===== src/rtl/seq_alu_pkg.sv =====
// Shared types for the sequential ALU: opcodes, FSM states and flag bit positions.
package seq_alu_pkg;
  typedef enum logic [2:0] {
    OP_ADD  = 3'd0,
    OP_SUB  = 3'd1,
    OP_AND  = 3'd2,
    OP_OR   = 3'd3,
    OP_XOR  = 3'd4,
    OP_ZDET = 3'd5,
    OP_MUL  = 3'd6,
    OP_DIV  = 3'd7
  } op_t;

  typedef enum logic [1:0] {
    S_IDLE = 2'd0,
    S_BUSY = 2'd1,
    S_DONE = 2'd2
  } state_t;

  localparam int FLG_CARRY = 0;
  localparam int FLG_ZERO  = 1;
  localparam int FLG_OVF   = 2;
  localparam int FLG_ERR   = 3;
  localparam int FLG_N     = 4;
endpackage


===== src/rtl/seq_alu_addsub.sv =====
// Combinational ripple adder/subtractor; sub=1 computes a + ~b + 1.
module seq_alu_addsub #(
  parameter int WIDTH = 8
) (
  input  logic [WIDTH-1:0] a,
  input  logic [WIDTH-1:0] b,
  input  logic             sub,
  output logic [WIDTH-1:0] sum,
  output logic             carry,
  output logic             ovf
);
  logic [WIDTH-1:0] bx;
  logic             cy;

  always_comb begin
    bx = sub ? ~b : b;
    cy = sub;
    sum = '0;
    for (int i = 0; i < WIDTH; i++) begin
      sum[i] = a[i] ^ bx[i] ^ cy;
      cy     = (a[i] & bx[i]) | (cy & (a[i] ^ bx[i]));
    end
    carry = cy;
    ovf   = (a[WIDTH-1] == bx[WIDTH-1]) && (sum[WIDTH-1] != a[WIDTH-1]);
  end
endmodule


===== src/rtl/seq_alu.sv =====
// Handshaked ALU with registered result/flags, shift-add multiplier and,
// when SEQ_ALU_DIV_EN is defined, a restoring divider sharing the adder.
module seq_alu
  import seq_alu_pkg::*;
#(
  parameter int WIDTH = 8
) (
  input  logic               clk,
  input  logic               reset,
  input  logic               in_valid,
  output logic               in_ready,
  input  logic [2:0]         op,
  input  logic [WIDTH-1:0]   a,
  input  logic [WIDTH-1:0]   b,
  output logic               out_valid,
  input  logic               out_ready,
  output logic [2*WIDTH-1:0] result,
  output logic               carry,
  output logic               zero,
  output logic               ovf,
  output logic               err
);
  localparam int CNT_W = $clog2(WIDTH) + 1;

  state_t             state_q, state_d;
  op_t                op_q, op_d, op_e;
  logic [WIDTH-1:0]   b_q, b_d;
  logic [2*WIDTH-1:0] acc_q, acc_d, res_q, res_d, fin, step;
  logic [CNT_W-1:0]   cnt_q, cnt_d;
  logic [FLG_N-1:0]   flg_q, flg_d, fl;
  logic [WIDTH-1:0]   add_x, add_y, add_sum;
  logic               add_sub, add_c, add_v;
`ifdef SEQ_ALU_DIV_EN
  logic               ge;
`endif

  assign op_e = op_t'(op);

  seq_alu_addsub #(.WIDTH(WIDTH)) u_addsub (
    .a(add_x), .b(add_y), .sub(add_sub), .sum(add_sum), .carry(add_c), .ovf(add_v)
  );

  // Adder is shared: live operands in IDLE, accumulator step in BUSY.
  always_comb begin
    add_x   = a;
    add_y   = b;
    add_sub = (op_e == OP_SUB);
    if (state_q == S_BUSY) begin
      add_x   = acc_q[2*WIDTH-1:WIDTH];
      add_y   = b_q;
      add_sub = 1'b0;
`ifdef SEQ_ALU_DIV_EN
      if (op_q == OP_DIV) begin
        add_x   = {acc_q[2*WIDTH-2:WIDTH], acc_q[WIDTH-1]};
        add_sub = 1'b1;
      end
`endif
    end
  end

  always_comb begin
    state_d = state_q;
    op_d    = op_q;
    b_d     = b_q;
    acc_d   = acc_q;
    cnt_d   = cnt_q;
    res_d   = res_q;
    flg_d   = flg_q;
    fin     = '0;
    fl      = '0;
    step    = '0;
`ifdef SEQ_ALU_DIV_EN
    ge      = 1'b0;
`endif
    case (state_q)
      S_IDLE: if (in_valid) begin
        op_d    = op_e;
        b_d     = b;
        acc_d   = {{WIDTH{1'b0}}, a};
        cnt_d   = '0;
        state_d = S_DONE;
        case (op_e)
          OP_ADD, OP_SUB: begin
            fin[WIDTH-1:0] = add_sum;
            fl[FLG_CARRY]  = add_c;
            fl[FLG_OVF]    = add_v;
          end
          OP_AND:  fin[WIDTH-1:0] = a & b;
          OP_OR:   fin[WIDTH-1:0] = a | b;
          OP_XOR:  fin[WIDTH-1:0] = a ^ b;
          OP_ZDET: fin[0] = (a == '0);
          OP_MUL:  state_d = S_BUSY;
`ifdef SEQ_ALU_DIV_EN
          OP_DIV:  state_d = S_BUSY;
`else
          OP_DIV:  fl[FLG_ERR] = 1'b1;
`endif
          default: ;
        endcase
        if (state_d == S_DONE) begin
          fl[FLG_ZERO] = (fin == '0);
          res_d = fin;
          flg_d = fl;
        end
      end
      S_BUSY: begin
        // MUL: acc = {partial product, multiplier}; shift right with adder carry.
        step = acc_q[0] ? {add_c, add_sum, acc_q[WIDTH-1:1]} : {1'b0, acc_q[2*WIDTH-1:1]};
`ifdef SEQ_ALU_DIV_EN
        // DIV: acc = {remainder, quotient}; a set top bit means the trial always fits.
        if (op_q == OP_DIV) begin
          ge   = acc_q[2*WIDTH-1] | add_c;
          step = {ge ? add_sum : add_x, acc_q[WIDTH-2:0], ge};
        end
`endif
        acc_d = step;
        cnt_d = cnt_q + 1'b1;
        if (cnt_q == CNT_W'(WIDTH - 1)) begin
          state_d          = S_DONE;
          res_d            = step;
          flg_d            = '0;
          flg_d[FLG_ZERO]  = (step == '0);
          flg_d[FLG_ERR]   = (op_q == OP_DIV) && (b_q == '0);
        end
      end
      S_DONE: if (out_ready) state_d = S_IDLE;
      default: state_d = S_IDLE;
    endcase
  end

  always_ff @(posedge clk) begin
    if (reset) begin
      state_q <= S_IDLE;
      op_q    <= OP_ADD;
      b_q     <= '0;
      acc_q   <= '0;
      cnt_q   <= '0;
      res_q   <= '0;
      flg_q   <= '0;
    end else begin
      state_q <= state_d;
      op_q    <= op_d;
      b_q     <= b_d;
      acc_q   <= acc_d;
      cnt_q   <= cnt_d;
      res_q   <= res_d;
      flg_q   <= flg_d;
    end
  end

  assign in_ready  = (state_q == S_IDLE);
  assign out_valid = (state_q == S_DONE);
  assign result    = res_q;
  assign carry     = flg_q[FLG_CARRY];
  assign zero      = flg_q[FLG_ZERO];
  assign ovf       = flg_q[FLG_OVF];
  assign err       = flg_q[FLG_ERR];
endmodule


===== config.mk =====
export PLATFORM = asap7
export DESIGN_NAME = seq_alu
export DESIGN_NICKNAME = d
export VERILOG_FILES = /design/src/rtl/seq_alu_pkg.sv /design/src/rtl/seq_alu_addsub.sv /design/src/rtl/seq_alu.sv
export SDC_FILE = /design/constraint.sdc
export NUM_CORES = 1
export LEC_CHECK = 0
export BUFFER_PORTS_ARGS = -buffer_cell BUFx2_ASAP7_75t_R
export CORE_ASPECT_RATIO = 1.2
export CORE_MARGIN = 1.5
export CORE_UTILIZATION = 55
export CORNER = WC
export CTS_CLUSTER_SIZE = 8
export DETAILED_ROUTE_END_ITERATION = 10
export PLACE_DENSITY = 0.77
export SYNTH_ARGS = -nofsm -noshare
export SYNTH_HDL_FRONTEND = slang
export SYNTH_SLANG_ARGS = --single-unit

===== constraint.sdc =====
# times in ps, capacitances in fF
create_clock -name clk -period 3060 [get_ports clk]
set_clock_uncertainty 5 [all_clocks]
set_input_delay 612 -clock clk [delete_from_list [all_inputs] [get_ports clk]]
set_output_delay 612 -clock clk [all_outputs]
set_load 0.5 [all_outputs]

==> impl_metrics.csv, run 1 <==
group,metric,value,unit
logic_synthesis,synth_seq_cells,53,
clock_network,cts_setup_buffers,0,
timing,fmax,642.4,MHz
place,dp_slack,1417,ps
critical_path,path_delay_family,"compound AO/OA/AOI/OAI gates",
critical_path,cpMostUsedCell,"INVx1",
pwr,power_density,743.1,mW/mm²
place,hpwlAfterDp,852.4,µm
finish,layout_common_cells,"DFFHQNx1, BUFx2, INVx1, NAND2x1, OA211x2",
detailed_routing,viasPerCell,7.358,
finish,layout_commonest_cell,"DFFHQNx1",
logic_synthesis,synth_area_leader_cell,"DFFHQNx1",
detailed_routing,wl_per_cell,2.146,µm
outcome,status,"completed",
critical_path,crit_buf_inv,8,
global_routing,grt_pass1_wl,1.760,mm
clock_network,cts_root_buf,"BUFx2",
timing,tns,0,ps
die,die_x,11.99,µm
timing,finalHoldViolations,0,
critical_path,critical_path_class,"in2reg",
detailed_routing,wl,1.114,mm
die,io_pins,45,
finish,antennaDiodeCount,0,
detailed_routing,drtIter0Drc,94,
detailed_routing,antenna_left,0,
detailed_routing,remaining_drc_errors,0,
die,rows,39,
die,core,94.39,µm²
place,port_buffers,44,
timing,setup_viol,0,
logic_synthesis,yosys.area.top_type_share,28.98,%
logic_synthesis,ys_warn_count,1,
clock_network,cts-resized-gates,0,
finish,nNetsFinal,470,
detailed_routing,drt_pass1_iterations,4,
clock_network,clock_sinks,53,
hold_path,worst_hold_path_type,"reg2reg",
logic_synthesis,synth.avg_cell_area,0.1215,µm²
die,die_y,13.79,µm
global_routing,grt_start_max_net_pins,34,
critical_path,worstSetupStartpointType,"primary input",
clock_network,cts_buffers,5,
critical_path,slowest_delay,84,ps
timing,fin_ws,1503,ps
critical_path,critPathMaxFanout,16,
critical_path,cp_slowest_cell,"FAx1",
clock_network,cts_tree,"done",
logic_synthesis,seq_area_frac_synth,28.98,%
global_routing,grt_usage,7.919,%
job,cap_violations,0,
finish,syn_to_final_growth,4.592,%
timing,rsz0062_at_grt,"no",
timing,finalCritPeriodShare,50.87,%
detailed_routing,vias,3819,
global_routing,grt_pass1_vias,3549,
timing,relSlewSlack,26.99,%
logic_synthesis,syn-num-nets,468,
place,gp_congestion,0.5777,
clock_network,cts.hold.buffers_added,0,
critical_path,critPathRequiredTime,3122,ps
clock_network,clk_pin_slew,73,ps
logic_synthesis,synthCells,439,
die,die-area,165.3,µm²
logic_synthesis,syn_area,53.33,µm²
global_routing,gr-total-overflow,0,
clock_network,cts_buffer_depth,2,
clock_network,insertion_delay,89,ps
logic_synthesis,synth.area.top_cells,"DFFHQNx1, OA211x2, BUFx2",
clock_network,h-tree-depth,2,
critical_path,arrival,1618,ps
finish,drive_gt1_share,36.28,%
timing,min_period,1557,ps
critical_path,cp-end-kind,"flip-flop",
logic_synthesis,synthDistinctLibCells,35,
die,initial_core_util,56.50,%
pwr,p_leak,597.4,nW
timing,maxSlewViolCount,0,
timing,tightest_slew,233.6,ps
pwr,vdd_drop_max,0.2628,mV
flip-flops by register name (all words and copies together) (netlist names):
register / cells
cnt_q: 4
b_q: 8
state_q: 2
flg_q: 4
op_q: 3
result: 16
acc_q: 16
routing by layer:
layer,vias up,GRT usage (%),wire (µm)
M1,1497,-,-
M2,2040,17.68,414
M3,250,16.57,562
M4,32,2.032,107
M5,0,1.939,30
M6,0,0,0
M7,-,0,0
stage by stage:
step	area, µm²	hold slack, ps	std cells	total power (W)	util (%)
after floorplan	53.33	77.35	439	0.00003251	-
after global placement	55.14	80.40	512	0.00003442	58.42
after detailed placement	55.14	80.32	512	0.00003451	58.42
after CTS	55.78	79.85	519	0.00004155	59.10
after global routing	55.78	82.20	519	0.00004273	59.10
final	55.78	78.40	519	0.00004145	59.10
Yosys cell counts:
| library cell | instances |
|---|---|
| OR4x1 | 5 |
| OA33x2 | 5 |
| OA21x2 | 16 |
| XNOR2x2 | 13 |
| FAx1 | 6 |
| BUFx2 | 49 |
| BUFx6f | 1 |
| OR2x2 | 4 |
| NOR3x1 | 1 |
| AND2x2 | 19 |
| AND5x1 | 3 |
| OA211x2 | 36 |
| INVx2 | 1 |
| OA221x2 | 1 |
| NOR2x1 | 26 |
| AND3x1 | 16 |
| AND4x1 | 10 |
| AOI21x1 | 6 |
| OAI22x1 | 1 |
| MAJx2 | 8 |
| AO32x1 | 3 |
| DFFHQNx1 | 53 |
| XOR2x2 | 2 |
| INVx1 | 46 |
| AO221x1 | 2 |
| OR5x1 | 2 |
| AO21x1 | 22 |
| NAND2x1 | 36 |
| AOI211x1 | 17 |
| OAI21x1 | 11 |
| AOI22x1 | 1 |
| NAND3x1 | 1 |
| OA31x2 | 1 |
| OR3x1 | 13 |
| BUFx3 | 2 |
layout make-up:
| class | count | area (µm²) |
|---|---|---|
| Clock inverter | 1 | 0.07290 |
| Tap cell | 78 | 2.274 |
| Timing Repair Buffer | 47 | 3.426 |
| Clock buffer | 6 | 0.5686 |
| Inverter | 47 | 2.070 |
| Multi-Input combinational cell | 287 | 31.92 |
| Fill cell | 525 | 38.61 |
| Sequential cell | 53 | 15.45 |
power breakdown:
part | total (W) | internal (W) | switching [W]
sequential | 0.0000194 | 0.0000180 | 0.00000123
clock | 0.00000753 | 0.00000252 | 0.00000499
combinational | 0.0000145 | 0.00000695 | 0.00000716
total | 0.0000415 | 0.0000275 | 0.0000134
logic make-up after synthesis:
group	count (synthesis)	share of synthesized area (%)
adder cells (fa/ha/maj)	14	4.265
AO/OA/AOI/OAI	122	27.80
AND/OR/NAND/NOR	136	23.26
flip-flops	53	28.98
buffers and inverters	99	11.18
XOR/XNOR	15	4.511
final timing paths:
check                           cells after the start  slack (ps)        end  startpoint
worst min-delay path                                1          78  result[8]   result[8]
worst max-delay path                               25        1503   flg_q[1]       op[1]
worst max register to register                     23        1810   flg_q[1]  state_q[0]
worst min register to register                      1          78  result[8]   result[8]
Note: power is estimated with default switching activity, not from simulation.
==> inputs of run 2 (changes only) <==
--- a/config.mk
+++ b/config.mk
@@ -5,14 +5,15 @@
 export SDC_FILE = /design/constraint.sdc
 export NUM_CORES = 1
 export LEC_CHECK = 0
+export ABC_AREA = 1
 export BUFFER_PORTS_ARGS = -buffer_cell BUFx2_ASAP7_75t_R
 export CORE_ASPECT_RATIO = 1.2
 export CORE_MARGIN = 1.5
-export CORE_UTILIZATION = 55
+export CORE_UTILIZATION = 54
 export CORNER = WC
 export CTS_CLUSTER_SIZE = 8
 export DETAILED_ROUTE_END_ITERATION = 10
-export PLACE_DENSITY = 0.77
+export PLACE_DENSITY = 0.79
 export SYNTH_ARGS = -nofsm -noshare
 export SYNTH_HDL_FRONTEND = slang
 export SYNTH_SLANG_ARGS = --single-unit
==> constraint.sdc (replaced) <==
# times in ps, capacitances in fF
create_clock -name clk -period 1362 [get_ports clk]
set_clock_uncertainty 5 [all_clocks]
set_input_delay 272.4 -clock clk [delete_from_list [all_inputs] [get_ports clk]]
set_output_delay 272.4 -clock clk [all_outputs]
set_load 0.5 [all_outputs]
==> impl_metrics.csv, run 2 <==
group,metric,value,unit
finish,layout_common_cells,"INVx1, DFFHQNx1, NAND2x1, NOR2x1, BUFx2",
pwr,p_total,0.0001104,W
timing,fin_ws,212.9,ps
detailed_routing,remaining_drc_errors,0,
timing,fmax,870.3,MHz
critical_path,critical_path_class,"reg2reg",
critical_path,critPathRequiredTime,1424,ps
clock_network,clock_sinks,53,
global_routing,grt_usage,7.556,%
timing,relSlewSlack,8.877,%
detailed_routing,routed-wl-m3,535,µm
finish,antennaDiodeCount,0,
place,dp_slack,200.6,ps
timing,tightest_slew,291.6,ps
logic_synthesis,syn_area,56.98,µm²
detailed_routing,wl,1.088,mm
detailed_routing,drtIter0Drc,145,
timing,whs,92.92,ps
critical_path,cp-end-kind,"flip-flop",
pwr,comb_power_share,33.7,%
global_routing,grt_start_max_net_pins,30,
logic_synthesis,synth_area_leader_cell,"DFFHQNx1",
die,rows,41,
clock_network,cts_buffers,5,
detailed_routing,wl_m2,417,µm
place,port_buffers,44,
logic_synthesis,ys_warn_count,1,
logic_synthesis,async_flop_share,0,%
logic_synthesis,synth_seq_cells,53,
finish,nNetsFinal,549,
detailed_routing,antenna_left,0,
hold_path,worst_hold_path_type,"reg2reg",
timing,rsz0062_at_grt,"no",
clock_network,cts_root_buf,"BUFx4",
clock_network,insertion_delay,87,ps
logic_synthesis,synth-main-ff-cell,"DFFHQNx1",
detailed_routing,viasPerCell,6.658,
global_routing,gr-total-overflow,0,
logic_synthesis,yosys.area.top_type_share,27.12,%
pwr,switchingPower,0.00003526,W
finish,drive_gt1_share,26.68,%
detailed_routing,wl_m4,100,µm
clock_network,cts-resized-gates,0,
pwr,p_int,0.00007447,W
logic_synthesis,seq_area_frac_synth,27.12,%
pwr,clkPwrFrac,26.4,%
pwr,switching_share,31.93,%
pwr,p_leak,684.9,nW
logic_synthesis,yosysMostFrequentCell,"INVx1",
die,io_pins,45,
die,core,103.4,µm²
logic_synthesis,yosys-top-cells-count,"INVx1, DFFHQNx1, NAND2x1",
place,hpwlAfterDp,847.6,µm
die,initial_core_util,55.10,%
critical_path,worstSetupStartpointType,"flip-flop",
logic_synthesis,synth.area.top_cells,"DFFHQNx1, NAND2x1, NOR2x1",
detailed_routing,wl_per_cell,1.804,µm
timing,finalCritPeriodShare,84.37,%
critical_path,arrival,1211,ps
die,die_y,14.25,µm
timing,tns,0,ps
die,die_x,12.38,µm
clock_network,clk_pin_slew,45,ps
finish,postLayoutCoreUtil,58.52,%
logic_synthesis,synthCells,510,
global_routing,grt_pass1_wl,1.775,mm
timing,min_period,1149,ps
logic_synthesis,synth.avg_cell_area,0.1117,µm²
detailed_routing,vias,4015,
place,gp_congestion,0.5605,
critical_path,critPathMaxFanout,22,
detailed_routing,drt_pass1_iterations,4,
logic_synthesis,synthDistinctLibCells,36,
pwr,p_seq_share,39.9,%
die,die-area,176.4,µm²
clock_network,cts_setup_buffers,0,
clock_network,cts_tree,"done",
job,cap_violations,0,
clock_network,h-tree-depth,2,
global_routing,grt_pass1_vias,3758,
critical_path,rrSetupSlack,213,ps
timing,maxSlewViolCount,0,
clock_network,cts_buffer_depth,2,
pwr,vdd_drop_max,0.9453,mV
pwr,power_density,1824,mW/mm²
outcome,status,"completed",
clock_network,cts.hold.buffers_added,0,
logic_synthesis,syn-num-nets,539,
finish,layout_commonest_cell,"INVx1",
timing,setup_viol,0,
finish,syn_to_final_growth,6.217,%
timing,finalHoldViolations,0,
==> run 2: cell count changes after synthesis, sizes merged, moves of 8 or more <==
cell,change
INV,+37
NOR2,+28
AOI21,+27
AO21,+23
NAND2,+19
AOI211,-16
OA211,-16
XNOR2,-13
AND3,-10
OAI21,+10
AND4,-9
AND2,+8
==> run 2: worst max-delay path, cell delays in order, from the launching register on <==
cell,delay [ps]
DFFHQNx1,166
INVx6,34
NAND2x2,87
BUFx2,108
AOI21x1,31
NAND2x1,35
OA21x2,43
FAx1,25
INVx1,27
FAx1,30
INVx1,27
FAx1,29
INVx1,27
FAx1,28
INVx1,28
FAx1,29
INVx1,27
FAx1,111
NOR2x1,29
AO21x1,50
NOR2x1,22
NAND2x1,19
NOR3x1,23
NAND2x1,17
NOR2x1,23
OAI21x1,24
AOI21x1,18
==> run 2: path summary, 6_finish.rpt <==
path,start,to,cells past startpoint
worst max register to register,state_q[0],flg_q[1],26
worst max-delay path,state_q[0],flg_q[1],26
worst min register to register,cnt_q[1],cnt_q[1],1
worst min-delay path,cnt_q[1],cnt_q[1],1
==> run 2: final cells by class <==
cell class	instances	area (µm²)
clock buffers	8	1.458
fillers	586	42.89
inverters	84	3.864
multi-input cells	328	33.85
flip-flops and latches	53	15.45
well taps	82	2.391
repair buffers	48	3.499
==> run 2: kinds of logic after synthesis <==
family,after synthesis,share of synthesized area [%]
buf+inv,129,13.46
fa+ha+maj,7,2.380
flops,53,27.12
xor+xnor,6,1.689
simple gates,171,27.87
compound gates,144,27.48
==> run 2: power groups by stage <==
stage	Combinational [W]	Sequential [W]	Clock (W)
after CTS	0.0000373	0.0000441	0.0000296
after global routing	0.0000392	0.0000443	0.0000304
after floorplan	0.0000338	0.0000446	0
final	0.0000372	0.0000441	0.0000292
after detailed placement	0.0000371	0.0000456	0
after global placement	0.0000368	0.0000456	0
==> run 2: routing by layer <==
metal / vias up / share of wire, % / track usage, %
M7: - / 0 / 0
M1: 1624 / - / -
M4: 36 / 9.2 / 1.868
M3: 215 / 49 / 15.12
M5: 0 / 3.2 / 2.046
M2: 2140 / 38 / 17.71
M6: 0 / 0 / 0
==> run 2: metrics by stage <==
step	cell area (µm²)	cells
2_1_floorplan	56.98	510
3_3_place_gp	59.06	595
3_5_place_dp	59.06	595
4_1_cts	60.52	603
5_1_grt	60.52	603
6_report	60.52	603
==> inputs of run 3 (changes only) <==
--- a/config.mk
+++ b/config.mk
@@ -9,11 +9,11 @@
 export BUFFER_PORTS_ARGS = -buffer_cell BUFx2_ASAP7_75t_R
 export CORE_ASPECT_RATIO = 1.2
 export CORE_MARGIN = 1.5
-export CORE_UTILIZATION = 54
+export CORE_UTILIZATION = 55
 export CORNER = WC
 export CTS_CLUSTER_SIZE = 8
 export DETAILED_ROUTE_END_ITERATION = 10
-export PLACE_DENSITY = 0.79
+export PLACE_DENSITY = 0.77
 export SYNTH_ARGS = -nofsm -noshare
 export SYNTH_HDL_FRONTEND = slang
 export SYNTH_SLANG_ARGS = --single-unit
==> constraint.sdc (replaced) <==
# times in ps, capacitances in fF
create_clock -name clk -period 1175 [get_ports clk]
set_clock_uncertainty 5 [all_clocks]
set_input_delay 235 -clock clk [delete_from_list [all_inputs] [get_ports clk]]
set_output_delay 235 -clock clk [all_outputs]
set_load 0.5 [all_outputs]
==> impl_metrics.csv, run 3 (same netlist as run 2, synthesis figures left out) <==
group,metric,value,unit
die,die_y,14.15,µm
hold_path,min_path_cells,1,
timing,relSlewSlack,10.49,%
detailed_routing,viasPerCell,6.647,
pwr,power_density,2035,mW/mm²
global_routing,grt_start_max_net_pins,30,
detailed_routing,drtIter0Drc,74,
finish,nNetsFinal,552,
clock_network,cts_root_buf,"BUFx4",
timing,tightest_slew,286.4,ps
timing,setup_viol,0,
place,port_buffers,44,
critical_path,rrSetupSlack,102,ps
clock_network,cts_tree,"done",
timing,min_period,1073,ps
hold_path,hold_end,"cnt_q[1]",
timing,whs,90.88,ps
clock_network,cts_buffer_depth,2,
detailed_routing,drt_pass1_iterations,3,
die,core,99.73,µm²
finish,syn_to_final_growth,6.371,%
hold_path,worst_hold_path_type,"reg2reg",
critical_path,arrival,1155,ps
outcome,status,"completed",
global_routing,grt_pass1_wl,1.842,mm
job,cap_violations,0,
finish,layout_commonest_cell,"INVx1",
finish,fin_area,60.61,µm²
detailed_routing,wl,1.118,mm
critical_path,critical_path_class,"reg2reg",
global_routing,grt_pass1_vias,3879,
die,die_x,12.29,µm
die,initial_core_util,57.13,%
clock_network,cts_buffers,5,
clock_network,clk_pin_slew,49,ps
place,hpwlAfterDp,881.4,µm
critical_path,worstSetupStartpointType,"flip-flop",
detailed_routing,antenna_left,0,
critical_path,cp-end-kind,"flip-flop",
clock_network,insertion_delay,89,ps
clock_network,cts_setup_buffers,0,
detailed_routing,remaining_drc_errors,0,
critical_path,critPathMaxFanout,8,
clock_network,cts.hold.buffers_added,0,
critical_path,timing.rr.end,"flg_q[1]",
timing,finalCritPeriodShare,91.32,%
die,die-area,173.9,µm²
global_routing,grt_usage,8.122,%
clock_network,cts-resized-gates,0,
clock_network,h-tree-depth,2,
timing,fmax,931.9,MHz
pwr,vdd_drop_max,0.8235,mV
pwr,p_leak,682.6,nW
die,io_pins,45,
finish,layout_common_cells,"INVx1, DFFHQNx1, NAND2x1, NOR2x1, BUFx2",
critical_path,rr_startpoint,"state_q[1]",
detailed_routing,vias,4015,
timing,finalHoldViolations,0,
critical_path,critPathRequiredTime,1257,ps
timing,maxSlewViolCount,0,
finish,drive_gt1_share,27.10,%
die,rows,40,
finish,fin_cells,604,
global_routing,gr-total-overflow,0,
place,dpl.cell_count,596,
place,gp_congestion,0.5696,
detailed_routing,wl_per_cell,1.851,µm
place,postPlaceCellArea,59.24,µm²
finish,antennaDiodeCount,0,
critical_path,r2r_cells,27,
hold_path,hp-start,"cnt_q[1]",
finish,n_fill_cell,616,
timing,rsz0062_at_grt,"no",
finish,postLayoutCoreUtil,60.77,%
critical_path,cp-startpoint,"state_q[1]",
clock_network,clock_sinks,53,
timing,tns,0,ps
[run 3: metrics by stage]
step                      setup WS, ps  total power [W]
final                            102.0        0.0001234
after global routing             44.18        0.0001273
after floorplan                  137.8       0.00009074
after global placement           71.12       0.00009561
after CTS                        108.2        0.0001234
after detailed placement         43.81       0.00009609
[run 3: worst max-delay path, stage by stage (launching register included)]
cell and delay [ps]:
DFFHQNx1 144, INVx6 39, NOR2x2 44, NAND2x1 34, NAND2x1 23, INVx1 24, NAND2x1 26, OA21x2 38
FAx1 38, INVx1 30, FAx1 37, INVx1 29, FAx1 36, INVx1 29, FAx1 37, INVx1 30
FAx1 36, INVx1 28, FAx1 138, NOR2x1 24, AO21x1 38, NOR2x1 25, NAND2x1 26, NOR3x1 26
NAND2x1 22, NOR2x1 24, OAI21x1 17, AOI21x1 19
[run 3: cell type report]
class,count,area (µm²),area share (%)
Clock inverter,2,0.4228,0.6976
Inverter,84,3.864,6.375
Timing Repair Buffer,51,3.732,6.158
Multi-Input combinational cell,328,33.85,55.86
Tap cell,80,2.333,3.849
Clock buffer,6,0.9477,1.564
Sequential cell,53,15.45,25.50
[run 3: power by group]
group | switching [W] | internal [W] | total (W)
logic | 0.0000242 | 0.0000187 | 0.0000434
registers | 0.00000320 | 0.0000476 | 0.0000510
clock network | 0.0000152 | 0.0000138 | 0.0000290
total | 0.0000426 | 0.0000801 | 0.000123
[run 3: worst max path at each step]
stage	to	slack, ps	cells after the start
after global placement	flg_q[1]	71	25
final	flg_q[1]	102	27
after floorplan	flg_q[1]	138	24
after CTS	flg_q[1]	108	27
after detailed placement	flg_q[1]	44	25
after global routing	flg_q[1]	44	27
[run 3: per-layer routing]
layer	wire length [µm]	GRT usage [%]
M2	418	17.10
M3	582	17.90
M4	81	2.045
M5	36	2.064
M6	0	0
M7	0	0
